<file path="config.mk">
export PLATFORM = asap7
export DESIGN_NAME = sync_fifo_sram_param
export DESIGN_NICKNAME = d
export VERILOG_FILES = /design/src/rtl/sync_fifo_sram_param_pkg.sv /design/src/rtl/sync_fifo_sram_param_sram.sv /design/src/rtl/sync_fifo_sram_param.sv
export SDC_FILE = /design/constraint.sdc
export NUM_CORES = 1
export LEC_CHECK = 0
export BUFFER_PORTS_ARGS = -buffer_cell BUFx2_ASAP7_75t_R
export CAP_MARGIN = 20
export CORE_MARGIN = 2
export CORE_UTILIZATION = 56
export CORNER = WC
export CTS_CLUSTER_SIZE = 14
export DETAILED_ROUTE_END_ITERATION = 16
export HOLD_SLACK_MARGIN = 6.0
export MAX_ROUTING_LAYER = M5
export PLACE_DENSITY_LB_ADDON = 0.1
export SYNTH_ARGS = -nofsm -noshare
export SYNTH_HDL_FRONTEND = slang
export SYNTH_SLANG_ARGS = --single-unit
export TNS_END_PERCENT = 1
</file>
<file path="constraint.sdc">
# times in ps, capacitances in fF
create_clock -name clk -period 550 [get_ports clk]
set_clock_uncertainty 10 [all_clocks]
set_input_delay 27.5 -clock clk [delete_from_list [all_inputs] [get_ports clk]]
set_output_delay 27.5 -clock clk [all_outputs]
set_load 2 [all_outputs]
</file>
<file path="src/rtl/sync_fifo_sram_param_pkg.sv">
// rtl/sync_fifo_sram_param_pkg.sv - shared sizing helpers for the SRAM-backed FIFO
package sync_fifo_sram_param_pkg;

  // Number of words addressed by an SRAM with the given address width
  function automatic int sfs_depth(input int addr_bits);
    return 1 << addr_bits;
  endfunction

  // Occupancy at which almost_full asserts
  function automatic int sfs_af_threshold(input int depth, input int margin);
    return depth - margin;
  endfunction

endpackage

</file>
<file path="src/rtl/sync_fifo_sram_param_sram.sv">
// rtl/sync_fifo_sram_param_sram.sv - dual-port SRAM, sync write, registered read with hold
module dual_port_sync_sram_param
  import sync_fifo_sram_param_pkg::*;
#(
  parameter int WIDTH     = 16,
  parameter int ADDR_BITS = 4
) (
  input  logic                 i_clk,
  input  logic                 i_write_enable,
  input  logic [ADDR_BITS-1:0] i_write_addr,
  input  logic [WIDTH-1:0]     i_write_data,
  input  logic                 i_read_enable,
  input  logic [ADDR_BITS-1:0] i_read_addr,
  output logic [WIDTH-1:0]     o_read_data
);

  localparam int DEPTH = sfs_depth(ADDR_BITS);

  logic [WIDTH-1:0] r_mem [DEPTH];
  logic [WIDTH-1:0] r_read_data;

  // Array and read register carry no reset; the read register holds while read_enable is low
  always_ff @(posedge i_clk) begin
    if (i_write_enable) begin
      r_mem[i_write_addr] <= i_write_data;
    end
    if (i_read_enable) begin
      r_read_data <= r_mem[i_read_addr];
    end
  end

  assign o_read_data = r_read_data;

endmodule

</file>
<file path="src/rtl/sync_fifo_sram_param.sv">
// rtl/sync_fifo_sram_param.sv - FWFT FIFO on a sync-read SRAM with flags, count and sticky errors
module sync_fifo_sram_param
  import sync_fifo_sram_param_pkg::*;
#(
  parameter int WIDTH     = 16,
  parameter int ADDR_BITS = 4,
  parameter int AF_MARGIN = 2
) (
  input  logic                 clk,
  input  logic                 reset_l,
  input  logic                 flush,
  input  logic                 write_enable,
  input  logic [WIDTH-1:0]     write_data,
  output logic                 full,
  output logic                 almost_full,
  input  logic                 read_take,
  output logic [WIDTH-1:0]     read_data,
  output logic                 read_data_valid,
  output logic [ADDR_BITS:0]   word_count,
  output logic                 overflow_err,
  output logic                 underflow_err
);

  localparam int            DEPTH   = sfs_depth(ADDR_BITS);
  localparam int            CW      = ADDR_BITS + 1;
  localparam logic [CW-1:0] DEPTH_C = CW'(DEPTH);
  localparam logic [CW-1:0] AF_TH   = CW'(sfs_af_threshold(DEPTH, AF_MARGIN));
  localparam logic          AF_RST  = (AF_MARGIN == DEPTH);

  logic [ADDR_BITS-1:0] r_wr_ptr;
  logic [ADDR_BITS-1:0] r_rd_ptr;
  logic [CW-1:0]        r_count;
  logic                 r_full;
  logic                 r_almost_full;
  logic                 r_out_valid;
  logic [WIDTH-1:0]     r_out_data;
  logic                 r_inflight;
  logic                 r_overflow;
  logic                 r_underflow;

  logic                 w_wr_acc;
  logic                 w_take_acc;
  logic                 w_move;
  logic                 w_issue;
  logic [CW-1:0]        w_sram_cnt;
  logic [CW-1:0]        w_count_nxt;
  logic [WIDTH-1:0]     w_sram_rdata;

  // Accepted operations; full blocks writes even when a take frees a slot this cycle
  assign w_wr_acc   = write_enable & ~r_full;
  assign w_take_acc = read_take & r_out_valid;

  // r_inflight means the SRAM read register holds a word not yet moved to the output register
  assign w_move     = r_inflight & (~r_out_valid | w_take_acc);

  // Words still sitting in the SRAM that have not had a read issued
  assign w_sram_cnt = r_count - CW'(r_out_valid) - CW'(r_inflight);

  // Issue a read only when the SRAM read register will be free at this edge
  assign w_issue    = ~flush & (w_sram_cnt != '0) & (~r_inflight | w_move);

  assign w_count_nxt = r_count + CW'(w_wr_acc) - CW'(w_take_acc);

  dual_port_sync_sram_param #(
    .WIDTH     (WIDTH),
    .ADDR_BITS (ADDR_BITS)
  ) u_sram (
    .i_clk          (clk),
    .i_write_enable (w_wr_acc & ~flush),
    .i_write_addr   (r_wr_ptr),
    .i_write_data   (write_data),
    .i_read_enable  (w_issue),
    .i_read_addr    (r_rd_ptr),
    .o_read_data    (w_sram_rdata)
  );

  // Write and read pointers; both wrap naturally at DEPTH
  always_ff @(posedge clk or negedge reset_l) begin
    if (!reset_l) begin
      r_wr_ptr <= '0;
      r_rd_ptr <= '0;
    end else if (flush) begin
      r_wr_ptr <= '0;
      r_rd_ptr <= '0;
    end else begin
      if (w_wr_acc) begin
        r_wr_ptr <= r_wr_ptr + ADDR_BITS'(1);
      end
      if (w_issue) begin
        r_rd_ptr <= r_rd_ptr + ADDR_BITS'(1);
      end
    end
  end

  // Occupancy and the flags derived from the post-edge count
  always_ff @(posedge clk or negedge reset_l) begin
    if (!reset_l) begin
      r_count       <= '0;
      r_full        <= 1'b0;
      r_almost_full <= AF_RST;
    end else if (flush) begin
      r_count       <= '0;
      r_full        <= 1'b0;
      r_almost_full <= AF_RST;
    end else begin
      r_count       <= w_count_nxt;
      r_full        <= (w_count_nxt == DEPTH_C);
      r_almost_full <= (w_count_nxt >= AF_TH);
    end
  end

  // Output register fed from the SRAM read register; data holds when nothing loads
  always_ff @(posedge clk or negedge reset_l) begin
    if (!reset_l) begin
      r_out_valid <= 1'b0;
      r_out_data  <= '0;
      r_inflight  <= 1'b0;
    end else if (flush) begin
      r_out_valid <= 1'b0;
      r_out_data  <= '0;
      r_inflight  <= 1'b0;
    end else begin
      if (w_move) begin
        r_out_valid <= 1'b1;
        r_out_data  <= w_sram_rdata;
      end else if (w_take_acc) begin
        r_out_valid <= 1'b0;
      end
      r_inflight <= w_issue | (r_inflight & ~w_move);
    end
  end

  // Sticky error flags, cleared only by flush or reset
  always_ff @(posedge clk or negedge reset_l) begin
    if (!reset_l) begin
      r_overflow  <= 1'b0;
      r_underflow <= 1'b0;
    end else if (flush) begin
      r_overflow  <= 1'b0;
      r_underflow <= 1'b0;
    end else begin
      if (write_enable & r_full) begin
        r_overflow <= 1'b1;
      end
      if (read_take & ~r_out_valid) begin
        r_underflow <= 1'b1;
      end
    end
  end

  assign full            = r_full;
  assign almost_full     = r_almost_full;
  assign read_data       = r_out_data;
  assign read_data_valid = r_out_valid;
  assign word_count      = r_count;
  assign overflow_err    = r_overflow;
  assign underflow_err   = r_underflow;

endmodule
</file>
=== Word-level counts from Yosys, hierarchy flattened ===
Memory sizes are Yosys's and may differ from the RTL's. A register that Yosys moved wholly into a read port is not among the register bits.
Cells that the tools add are included.

* Flip-flop bits (word level): 35
* RAM bits: 256
* Input port bits: 21
* Output and inout port bits: 26
* Word-level logic and storage cells: 62
* Memories: 1

* $add $sub $neg: 6
* $lt $le $gt $ge: 1
* Equality and inequality tests: 1
* Muxes and demuxes: 19
* Bitwise logic cells: 17
* Reductions and logical operators: 7

{| class="wikitable"
|+ Memory list
! memory !! words !! bits a word !! rd ports !! clocked after memory_dff !! write ports !! RTL line !! RTL
|-
| u_sram.r_mem || 16 || 16 || 1 || 1 || 1 || sync_fifo_sram_param_sram.sv:19 || <nowiki>logic [WIDTH-1:0] r_mem [DEPTH];</nowiki>
|}

{| class="wikitable"
|+ Operator list
! operator !! number
|-
| 16-bit 2-to-1 mux || 2
|-
| 4-bit 2-to-1 mux || 4
|-
| 5-bit by 1-bit subtractor with 5-bit output || 3
|-
| 1-bit 2-to-1 mux || 12
|-
| 2-bit nonzero test || 5
|-
| 1-bit AND || 9
|-
| 4-bit by 1-bit adder with 4-bit output, second input constant || 2
|-
| 5-bit by 1-bit adder with 5-bit output || 1
|-
| 5-bit equality test, second input constant || 1
|-
| 5-bit by 4-bit >= comparator with 1-bit output, second input constant || 1
|-
| 5-bit 2-to-1 mux || 1
|-
| 1-bit inverter || 5
|-
| 5-bit nonzero test || 1
|-
| 1-bit bitwise OR || 3
|-
| 3-bit nonzero test || 1
|}

=== Depth between registers and ports, before layout ===
Gate-level depths: netlist (run 1).

* Depth after elaboration: 7
* Depth in mapped cells: 12

=== Modules after synthesis ===
A second synthesis (run 1) with hierarchy kept.

* Cell total of the unflattened synthesis: 1533
* Area, all modules: 203.420 sq um

{| class="wikitable"
|+ Modules (own cells, without submodules)
! module !! times used !! cells each !! area each (sq um) !! seq. area each (sq um)
|-
| dual_port_sync_sram_param || 1 || 1368 || 178.138 || 79.315
|-
| sync_fifo_sram_param || 1 || 165 || 25.282 || 13.268
|}

=== Least setup slack after synthesis (run 1) ===
OpenSTA, ideal clock, no wires.

* Kind: register to register
* Start point: register r_full (netlist: full)
* End point: register r_full (netlist: full)
* Library setup time: 37.4 ps
* Arrival: 555.7 ps
* Path slack: -53.1 ps
* Stages on the path, launching flop included: 13
* Path buffers: 1
* Period minus slack after synthesis: 603.1 ps
* Path through: DFFASRHQNx1 > NAND2x2 > INVx1 > OR3x1 > BUFx2 > AND2x2 > NOR2x1 > FAx1 > AND4x1 > AO21x1 > XNOR2x2 > NOR2x1 > AND5x1

* Cells in the longest elaborated chain, start to end: 6

{| class="wikitable"
|+ Ends and longest elaborated chain
! element !! RTL line !! RTL
|-
| start: declaration || sync_fifo_sram_param.sv:33 || <nowiki>logic r_full;</nowiki>
|-
| start signal: assignment || sync_fifo_sram_param.sv:107 || <nowiki>r_full <= (w_count_nxt == DEPTH_C);</nowiki>
|-
| 1-bit inverter || sync_fifo_sram_param.sv:50 || <nowiki>assign w_wr_acc = write_enable & ~r_full;</nowiki>
|-
| 1-bit AND || sync_fifo_sram_param.sv:50 ||
|-
| 5-bit by 1-bit adder with 5-bit output || sync_fifo_sram_param.sv:62 || <nowiki>assign w_count_nxt = r_count + CW'(w_wr_acc) - CW'(w_take_acc);</nowiki>
|-
| 5-bit by 1-bit subtractor with 5-bit output || sync_fifo_sram_param.sv:62 ||
|-
| 5-bit equality test || sync_fifo_sram_param.sv:107 ||
|-
| 1-bit 2-to-1 mux || sync_fifo_sram_param.sv:101 || <nowiki>end else if (flush) begin</nowiki>
|}

No other way between the ends.
A chain may end at the register's enable or synchronous reset.

=== Final worst setup path (run 1) ===
Same ends and word-level chain as after synthesis.

==> results.txt, run 1 <==
Outcome -> complete, but fails checks
Failing checks -> setup timing
GR Overflow Total -> 0
Worst-path clk slew -> 24 ps
Endpoints failing hold -> 0
Register area share after synthesis -> 46.0%
Gr usage total -> 12.0%
Core Util, Final -> 62.7%
GPL Wtd Cong -> 0.610
Slew @ Worst Pin -> 255 ps
Asr flop ratio synth -> 11.4%
Max Cap Violations -> 0
Worst Path Required -> 651 ps
Clk root buf -> BUFx4
I/O pin cnt -> 47
Largest family of logic cells by synthesized area -> compound AO/OA/AOI/OAI gates
Crit path cell chain -> NAND2x2, INVx2, OR3x1, BUFx6f, FAx1, AND4x1, AO21x1, XNOR2x2, NOR2x1, AND5x1
Compound-Gate Fraction of Synth Area -> 25.9%
Top FF cell, synth -> DFFHQNx1
Final slew viol count -> 0
Synthesized cell area -> 201 µm²
Leak pwr -> 2820 nW
Routed Antenna Nets -> 0
DR WL/cell -> 2.32 µm
Nets -> 1647
Setup Viol. Count Final -> 2
Total power -> 1.69 mW
Pin count of the biggest net entering global routing -> 51
Power Density -> 7640 nW/µm²
Starting DRT DRC Count -> 298
Worst skew pair latency -> 141 ps
CP startpoint kind -> flip-flop
Endpoint class of the critical path -> flip-flop
WS Path Type -> flip-flop to flip-flop
Vias in the first global route -> 11900
FMAX -> 1780 MHz
First-pass GRT wire length -> 6.42 mm
Drt via density -> 7.51
Peak VDD IR -> 0.00236 V
Most frequent cells in the layout -> AO21x1, DFFHQNx1, NOR2x1, BUFx2, AND2x2
Final Cycle Share -> 102%
TritonCTS sink count -> 307
# diodes -> 0
Clock Tree Buf Depth -> 3
Simple-gate share of the synthesized area -> 21.0%
Peak fanout along the critical path -> 3
CTS tree -> done
Xor/xnor share of the synthesized area -> 0.717%
H-tree depth -> 2
Via Count -> 13400
Number of cell rows -> 69
Final WS setup -> -11.7 ps
Cells after Synth -> 1489
Yosys warns -> 1
Post-CTS sizing -> 0
DPL Wire Length -> 2.49 mm
Drt drc -> 0
Num CTS Buffers -> 38
Die Y -> 23.0 µm
Setup Slack @ Placement -> -17.0 ps
Setup Total Neg Slack -> -11.8 ps
Share of cells above drive strength 1 -> 33.8%
Syn avg cell area -> 0.135 µm²
DR pass1 iterations -> 4
Number of I/O port buffers -> 46
Die area -> 527 µm²
Synth Register Bits -> 307
Area growth, synth to finish -> 9.64%
Drt total wl -> 4.15 mm
Data arrival time of the critical path -> 663 ps
Slowest-stage cell, CP -> DFFASRHQNx1
Starting Density -> 57.2%
Slew HR -> 20.3%
RSZ-0062 raised after global routing -> true
CP top delay family -> simple AND/OR/NAND/NOR gates
Core Box Area -> 352 µm²
Hold WC Path Type -> input port to flip-flop
Synth unique cells -> 38
Post-synthesis adder-cell area fraction -> 0.101%
Buf/Inv on CP -> 2
Commonest non-fill, non-tap cell in the layout -> AO21x1
Slowest cell delay on critical path -> 105 ps
Fillers -> 1839
Post-layout minimum cycle time -> 562 ps
Chip Width -> 23.0 µm
-- per-layer routing --
layer	vias to the layer above	wire (µm)	GRT usage, %
M7	-	0	-
M5	0	80	1.55
M4	74	318	1.64
M1	5238	-	-
M6	0	0	-
M3	605	1960	18.3
M2	7519	1790	23.3
-- cell type report --
type                       instances  area (µm²)  area share (%)
multi-input combinational       1005        96.2            43.6
timing repair buffer             187        14.6            6.61
tap                              138        4.02            1.82
inverter                          51        2.46            1.12
sequential                       307        92.6            42.0
tie                               35        1.53           0.694
clock buffer                      66        9.24            4.19
-- cells by family (layout without fill, tap and decap cells) --
group,Yosys count,count (layout)
flops,307,307
buf+inv,176,304
simple gates,476,476
xor+xnor,9,9
other cells,1,35
compound gates,519,519
fa+ha+maj,1,1
-- synthesized netlist by cell type (all sizes together) (19+ instances only) --
cell type  instances  share of area, %
BUF              125               5.0
INV               51               1.2
OAI21             24               1.4
AO22              49               3.2
NOR2             176               7.6
OR2               19              0.83
OA21             117               5.9
AO21             283                12
AND2             124               5.4
DFFASRHQN         35               6.6
DFFHQN           272                39
NAND2            114               5.0
-- power by group --
| part | internal (mW) | switching, mW | total, mW |
|---|---|---|---|
| logic | 0.278 | 0.243 | 0.523 |
| clock network | 0.238 | 0.178 | 0.415 |
| registers | 0.676 | 0.0712 | 0.748 |
| total | 1.19 | 0.492 | 1.69 |
-- worst paths after layout --
check                                            from         endpoint  slack (ps)  cells after the start
worst min-delay path                            flush  read_data_valid          22                      6
worst min register to register  u_sram.o_read_data[7]     read_data[7]          63                      1
max in group asynchronous                     reset_l    read_data[12]         445                      7
worst max-delay path                             full             full         -12                     10
min in group asynchronous                     reset_l      r_wr_ptr[0]          26                      7
worst max register to register                   full             full         -12                     10
-- sequential cells by signal (all words and copies together) (netlist names) --
register and cells:
u_sram.r_mem 256, read_data 16, u_sram.o_read_data 16, word_count 5
r_rd_ptr 4, r_wr_ptr 4, almost_full 1, full 1
overflow_err 1, r_inflight 1, read_data_valid 1, underflow_err 1
-- through the flow --
stage,area [µm²],instances,hold slack (ps)
2_1_floorplan,203,1523,-10.7
4_1_cts,221,1788,7.31
3_3_place_gp,205,1635,48.7
3_5_place_dp,205,1635,47.9
5_1_grt,221,1789,17.6
6_report,221,1789,22.1
-- tightest hold or removal path, stage by stage --
cell and delay [ps]:
BUFx2 19, BUFx2 23, BUFx2 30, BUFx2 36, INVx2 27, OA21x2 33
-- what timing repair did --
action / in CTS / in global routing
endpoints found under the setup margin: 2 / 2
hold buffers: 84 / 1
endpoints found under the hold margin: 309 / 2
pin swaps: 5 / 0
setup buffers: 3 / 0
(Power assumes the default switching activity.)
==> run 2, diff against run 1 <==
Settings changed: SETUP_SLACK_MARGIN from default to 20.0.
==> results.txt, run 2 (synthesized netlist as in run 1, its figures left out) <==
Vias in the first global route -> 11900 (about the same)
Chip Width -> 23.0 µm (unchanged)
Clock group share of total power -> 24.6% (about the same)
Slowest-stage cell, CP -> DFFASRHQNx1 (unchanged)
Cell area after placement -> 205 µm² (unchanged)
Largest register FFs -> 256 (unchanged)
Crit path cell chain -> NAND2x2, INVx2, OR3x1, BUFx6f, FAx1, AND4x1, AO21x1, XNOR2x2, NOR2x1, AND5x1 (unchanged)
DR WL/cell -> 2.32 µm (about the same)
# diodes -> 0 (unchanged)
Post-route cell area -> 221 µm² (unchanged)
GPL Wtd Cong -> 0.610 (unchanged)
Gr usage total -> 12.0% (unchanged)
Clk root buf -> BUFx4 (unchanged)
Peak VDD IR -> 0.00236 V (about the same)
Number of cell rows -> 69 (unchanged)
Power Density -> 7640 nW/µm² (about the same)
Slowest cell delay on critical path -> 105 ps (about the same)
Setup Viol. Count Final -> 1 (was 2)
Switch share -> 29.2% (about the same)
Endpoint class of the critical path -> flip-flop (unchanged)
Slew @ Worst Pin -> 255 ps (about the same)
Most frequent cells in the layout -> AO21x1, DFFHQNx1, NOR2x1, BUFx2, AND2x2 (unchanged)
Hold WC Path Type -> input port to flip-flop (unchanged)
Commonest non-fill, non-tap cell in the layout -> AO21x1 (unchanged)
FMAX -> 1780 MHz (about the same)
Reg2reg path depth -> 10 (unchanged)
H-tree depth -> 2 (unchanged)
GR Overflow Total -> 0 (unchanged)
Peak fanout along the critical path -> 3 (unchanged)
Worst Path Required -> 651 ps (about the same)
CP startpoint kind -> flip-flop (unchanged)
M3 Routed Length -> 1.96 mm (about the same)
Starting DRT DRC Count -> 290 (was 298)
Internal power -> 1.19 mW (unchanged)
Core Util, Final -> 62.7% (unchanged)
Die Y -> 23.0 µm (unchanged)
Worst skew pair latency -> 141 ps (about the same)
Max Cap Violations -> 0 (unchanged)
CTS tree -> done (unchanged)
Routed Antenna Nets -> 0 (unchanged)
Failing checks -> setup timing (unchanged)
RSZ-0062 raised after global routing -> true (unchanged)
Start point of the worst hold path -> flush (unchanged)
Multi-input logic area -> 96.2 µm² (unchanged)
Nets -> 1647 (unchanged)
Via Count -> 13400 (unchanged)
Post-CTS sizing -> 0 (unchanged)
Psw -> 0.492 mW (about the same)
R2R Setup Slk -> -11 ps (was -12 ps)
Layout Cells excl Fill -> 1789 (unchanged)
DR pass1 iterations -> 4 (unchanged)
Post-layout minimum cycle time -> 561 ps (was 562 ps)
Drt drc -> 0 (unchanged)
M2 Wirelength -> 1.79 mm (about the same)
First-pass GRT wire length -> 6.42 mm (unchanged)
Final Cycle Share -> 102% (about the same)
Clock Tree Buf Depth -> 3 (unchanged)
Number of I/O port buffers -> 46 (unchanged)
Pin count of the biggest net entering global routing -> 51 (unchanged)
Endpoints failing hold -> 0 (unchanged)
Worst-path clk slew -> 24 ps (about the same)
Worst Hold Depth -> 6 (unchanged)
Die area -> 527 µm² (unchanged)
TritonCTS sink count -> 307 (unchanged)
Data arrival time of the critical path -> 662 ps (was 663 ps)
Total power -> 1.69 mW (about the same)
CP startpoint -> full (unchanged)
Core Box Area -> 352 µm² (unchanged)
I/O pin cnt -> 47 (unchanged)
Hold slack -> 22.1 ps (about the same)
Share of cells above drive strength 1 -> 33.8% (unchanged)
DPL Wire Length -> 2.49 mm (unchanged)
Outcome -> complete, but fails checks (unchanged)
DR top layer -> M5 (unchanged)
Num CTS Buffers -> 38 (unchanged)
Final WS setup -> -10.9 ps (was -11.7 ps)
Drt total wl -> 4.15 mm (about the same)
Starting Density -> 57.2% (unchanged)
Final slew viol count -> 0 (unchanged)
Area growth, synth to finish -> 9.64% (unchanged)
Reg power frac -> 44.4% (was 44.3%)
Leak pwr -> 2820 nW (unchanged)
Slew HR -> 20.3% (about the same)
Fillers -> 1839 (unchanged)
M4 wire length -> 324 µm (was 318 µm)
Comb power frac -> 31.0% (about the same)
Drt via density -> 7.51 (unchanged)
Top reg by flops -> u_sram.r_mem (unchanged)
R2r startpoint -> full (unchanged)
Area taken by flip-flops and latches -> 92.6 µm² (unchanged)
Placed cell count -> 1635 (unchanged)
WS Path Type -> flip-flop to flip-flop (unchanged)
==> run 2: cell counts in the layout (fill, tap and decap cells not counted) <==
No cell type changed its count.
==> run 2: power groups by stage <==
stage               clock, mW  combinational [mW]  sequential, mW
floorplan                   0               0.450           0.752
global placement            0               0.504           0.763
detailed placement          0               0.508           0.764
CTS                     0.419               0.523           0.748
global route            0.437               0.549           0.754
finish                  0.416               0.523           0.748
==> run 2: worst paths after layout <==
path,to
worst min-delay path,read_data_valid
min in group asynchronous,r_wr_ptr[0]
worst max register to register,full
max in group asynchronous,read_data[12]
worst min register to register,read_data[7]
worst max-delay path,full
==> run 2: timing repair <==
action                                 CTS  global route
pin swaps                                5             0
endpoints found under the hold margin  309             2
setup endpoints to repair                3             3
setup buffers                            3             0
hold buffers                            84             1
==> run 2: cell type report <==
cell class | count | share of cell area [%]
tie cells | 35 | 0.694
flip-flops and latches | 307 | 42.0
inverters | 51 | 1.12
well taps | 138 | 1.82
repair buffers | 187 | 6.61
clock buffers | 66 | 4.19
multi-input cells | 1005 | 43.6
==> run 2: worst max-delay path: cells and delay by family, from the launching register on <==
family	cells	cell delay [ps]
AO/OA/AOI/OAI	1	28
AND/OR/NAND/NOR	5	227
XOR/XNOR	1	57
flip-flops	1	105
buffers and inverters	2	49
adder cells (fa/ha/maj)	1	56
==> run 2: stage by stage <==
stage / TNS [ps] / setup WS (ps)
6_report: -10.9 / -10.9
4_1_cts: -7.72 / -7.72
5_1_grt: -41.1 / -26.8
2_1_floorplan: -38.0 / -25.1
3_3_place_gp: -14.4 / -14.4
3_5_place_dp: -17.8 / -17.0
==> run 2: per-layer routing <==
layer  track usage, %  up-vias
M7                  -        -
M6                  -        0
M5               1.55        0
M4               1.64       76
M3               18.3      607
M2               23.3     7515
M1                  -     5238
==> run 3, diff against run 2 <==
--- a/config.mk
+++ b/config.mk
@@ -16,3 +16,3 @@
 export MAX_ROUTING_LAYER = M5
-export PLACE_DENSITY_LB_ADDON = 0.1
+export PLACE_DENSITY = 0.88
 export SETUP_SLACK_MARGIN = 20.0
==> constraint.sdc (replaced) <==
# times in ps, capacitances in fF
create_clock -name clk -period 550 [get_ports clk]
set_clock_uncertainty 10 [all_clocks]
set_input_delay 55 -clock clk [delete_from_list [all_inputs] [get_ports clk]]
set_output_delay 55 -clock clk [all_outputs]
set_load 2 [all_outputs]
==> results.txt, run 3 (synthesized netlist as in run 1, its figures left out) <==
Hold slack -> 16.1 ps (was 22.1 ps)
Number of cell rows -> 69 (unchanged)
Num CTS Buffers -> 37 (was 38)
Worst-path clk slew -> 24 ps (about the same)
Outcome -> complete, but fails checks (unchanged)
WS Path Type -> flip-flop to flip-flop (unchanged)
Via Count -> 13200 (was 13400)
GR Overflow Total -> 0 (unchanged)
DPL Wire Length -> 2.40 mm (was 2.49 mm)
Fillers -> 1625 (was 1839)
R2R Setup Slk -> -20 ps (was -11 ps)
Post-layout minimum cycle time -> 570 ps (was 561 ps)
CTS tree -> done (unchanged)
CP startpoint -> full (unchanged)
Share of cells above drive strength 1 -> 31.9% (was 33.8%)
Starting Density -> 57.2% (unchanged)
Die Y -> 23.0 µm (unchanged)
Data arrival time of the critical path -> 669 ps (was 662 ps)
Setup crit end -> full (unchanged)
M3 usage -> 17.7% (was 18.3%)
Max Cap Violations -> 0 (unchanged)
Drt via density -> 7.60 (was 7.51)
FMAX -> 1750 MHz (was 1780 MHz)
FF-to-FF End -> full (unchanged)
Nets -> 1607 (was 1647)
Largest register FFs -> 256 (unchanged)
RSZ-0062 raised after global routing -> true (unchanged)
Clock Tree Buf Depth -> 3 (unchanged)
R2r startpoint -> full (unchanged)
Setup Slack @ Placement -> -30.5 ps (was -17.0 ps)
Worst Path Required -> 649 ps (was 651 ps)
Pin count of the biggest net entering global routing -> 52 (was 51)
Hold WC Path Type -> input port to asynchronous set/reset pin (was input port to flip-flop)
Most frequent cells in the layout -> AO21x1, DFFHQNx1, NOR2x1, BUFx2, AND2x2 (unchanged)
Slew HR -> 20.4% (was 20.3%)
TritonCTS sink count -> 307 (unchanged)
Post-route cell area -> 217 µm² (was 221 µm²)
Vias in the first global route -> 12100 (was 11900)
Clk root buf -> BUFx4 (unchanged)
Leak pwr -> 2750 nW (was 2820 nW)
Setup Total Neg Slack -> -23.6 ps (was -10.9 ps)
Peak VDD IR -> 0.00294 V (was 0.00236 V)
DR WL/cell -> 2.26 µm (was 2.32 µm)
Slew @ Worst Pin -> 255 ps (about the same)
Crit path cell chain -> NAND2x2, INVx2, OR3x1, BUFx6f, FAx1, AND4x1, AO21x1, XNOR2x2, NOR2x1, AND5x1 (unchanged)
Endpoint class of the critical path -> flip-flop (unchanged)
Gr usage total -> 11.4% (was 12.0%)
First-pass GRT wire length -> 6.21 mm (was 6.42 mm)
Power Density -> 7600 nW/µm² (was 7640 nW/µm²)
M4 global-route usage -> 1.72% (was 1.64%)
Failing checks -> setup timing (unchanged)
Top reg by flops -> u_sram.r_mem (unchanged)
Drt total wl -> 3.94 mm (was 4.15 mm)
GPL Wtd Cong -> 0.614 (was 0.610)
Setup Viol. Count Final -> 2 (was 1)
# diodes -> 0 (unchanged)
Routed Antenna Nets -> 0 (unchanged)
Final WS setup -> -20.1 ps (was -10.9 ps)
Peak fanout along the critical path -> 3 (unchanged)
Area growth, synth to finish -> 7.74% (was 9.64%)
Final Cycle Share -> 104% (was 102%)
CP startpoint kind -> flip-flop (unchanged)
Die area -> 527 µm² (unchanged)
GR peak layer -> M2 (unchanged)
Final slew viol count -> 0 (unchanged)
H-tree depth -> 2 (unchanged)
Worst skew pair latency -> 140 ps (was 141 ps)
DR pass1 iterations -> 4 (unchanged)
Chip Width -> 23.0 µm (unchanged)
Starting DRT DRC Count -> 238 (was 290)
Slowest cell delay on critical path -> 107 ps (was 105 ps)
Total power -> 1.65 mW (was 1.69 mW)
Commonest non-fill, non-tap cell in the layout -> AO21x1 (unchanged)
Number of I/O port buffers -> 46 (unchanged)
Reg2reg path depth -> 10 (unchanged)
Drt drc -> 0 (unchanged)
Endpoints failing hold -> 0 (unchanged)
M2 usage -> 21.6% (was 23.3%)
Core Box Area -> 352 µm² (unchanged)
I/O pin cnt -> 47 (unchanged)
Slowest-stage cell, CP -> DFFASRHQNx1 (unchanged)
Cell area after placement -> 205 µm² (about the same)
run 3: cell types whose count changed in the layout (fill, tap and decap cells not counted):
cell    previous run  this run
BUFx2            175       133
BUFx8             36        35
BUFx6f             5         7
INVx3              1         2
BUFx10             2         1
BUFx5              9         7
BUFx4f             8         3
BUFx3             13        14
run 3: worst min path at each step:
stage / from / end / slack [ps]
2_1_floorplan: reset_l / almost_full / 17
3_3_place_gp: u_sram.o_read_data[3] / read_data[3] / 66
3_5_place_dp: u_sram.o_read_data[4] / read_data[4] / 67
4_1_cts: write_data[8] / u_sram.r_mem[4][8] / 6
5_1_grt: write_data[3] / u_sram.r_mem[4][3] / 15
6_report: reset_l / read_data[7] / 16
run 3: final cells by class:
cell class	count	area [µm²]	area share (%)
sequential	307	92.6	42.7
clock inverter	1	0.0729	0.0336
tap	138	4.02	1.86
timing repair buffer	148	11.8	5.45
clock buffer	57	8.14	3.75
inverter	51	2.46	1.14
tie	35	1.53	0.706
multi-input combinational	1005	96.2	44.4
run 3: critical path, delay by kind of cell (launching register included):
| family | cells | cell delay [ps] |
|---|---|---|
| AND/OR/NAND/NOR | 5 | 230 |
| flip-flops | 1 | 107 |
| XOR/XNOR | 1 | 61 |
| adder cells (fa/ha/maj) | 1 | 55 |
| buffers and inverters | 2 | 49 |
| AO/OA/AOI/OAI | 1 | 30 |
run 3: stage by stage:
step | util, % | std cells
2_1_floorplan | - | 1523
3_3_place_gp | 58.2 | 1633
3_5_place_dp | 58.2 | 1633
4_1_cts | 61.5 | 1738
5_1_grt | 61.6 | 1742
6_report | 61.6 | 1742
run 3: layer usage:
metal | vias to the layer above | wire length, µm
M5 | 0 | 85
M7 | - | 0
M1 | 5151 | -
M4 | 69 | 477
M6 | 0 | 0
M3 | 838 | 1900
M2 | 7183 | 1470
run 3: report_power, final:
part           total (mW)  switching (mW)  internal, mW
Clock               0.384           0.172         0.212
Combinational       0.512           0.237         0.273
Sequential          0.752          0.0748         0.676
run 3: what timing repair did:
action / in CTS / in global routing
resized for setup: 0 / 2
setup buffers: 4 / 0
hold buffers: 43 / 4
hold endpoints to repair: 304 / 4
setup endpoints to repair: 3 / 6
pin swaps: 5 / 0
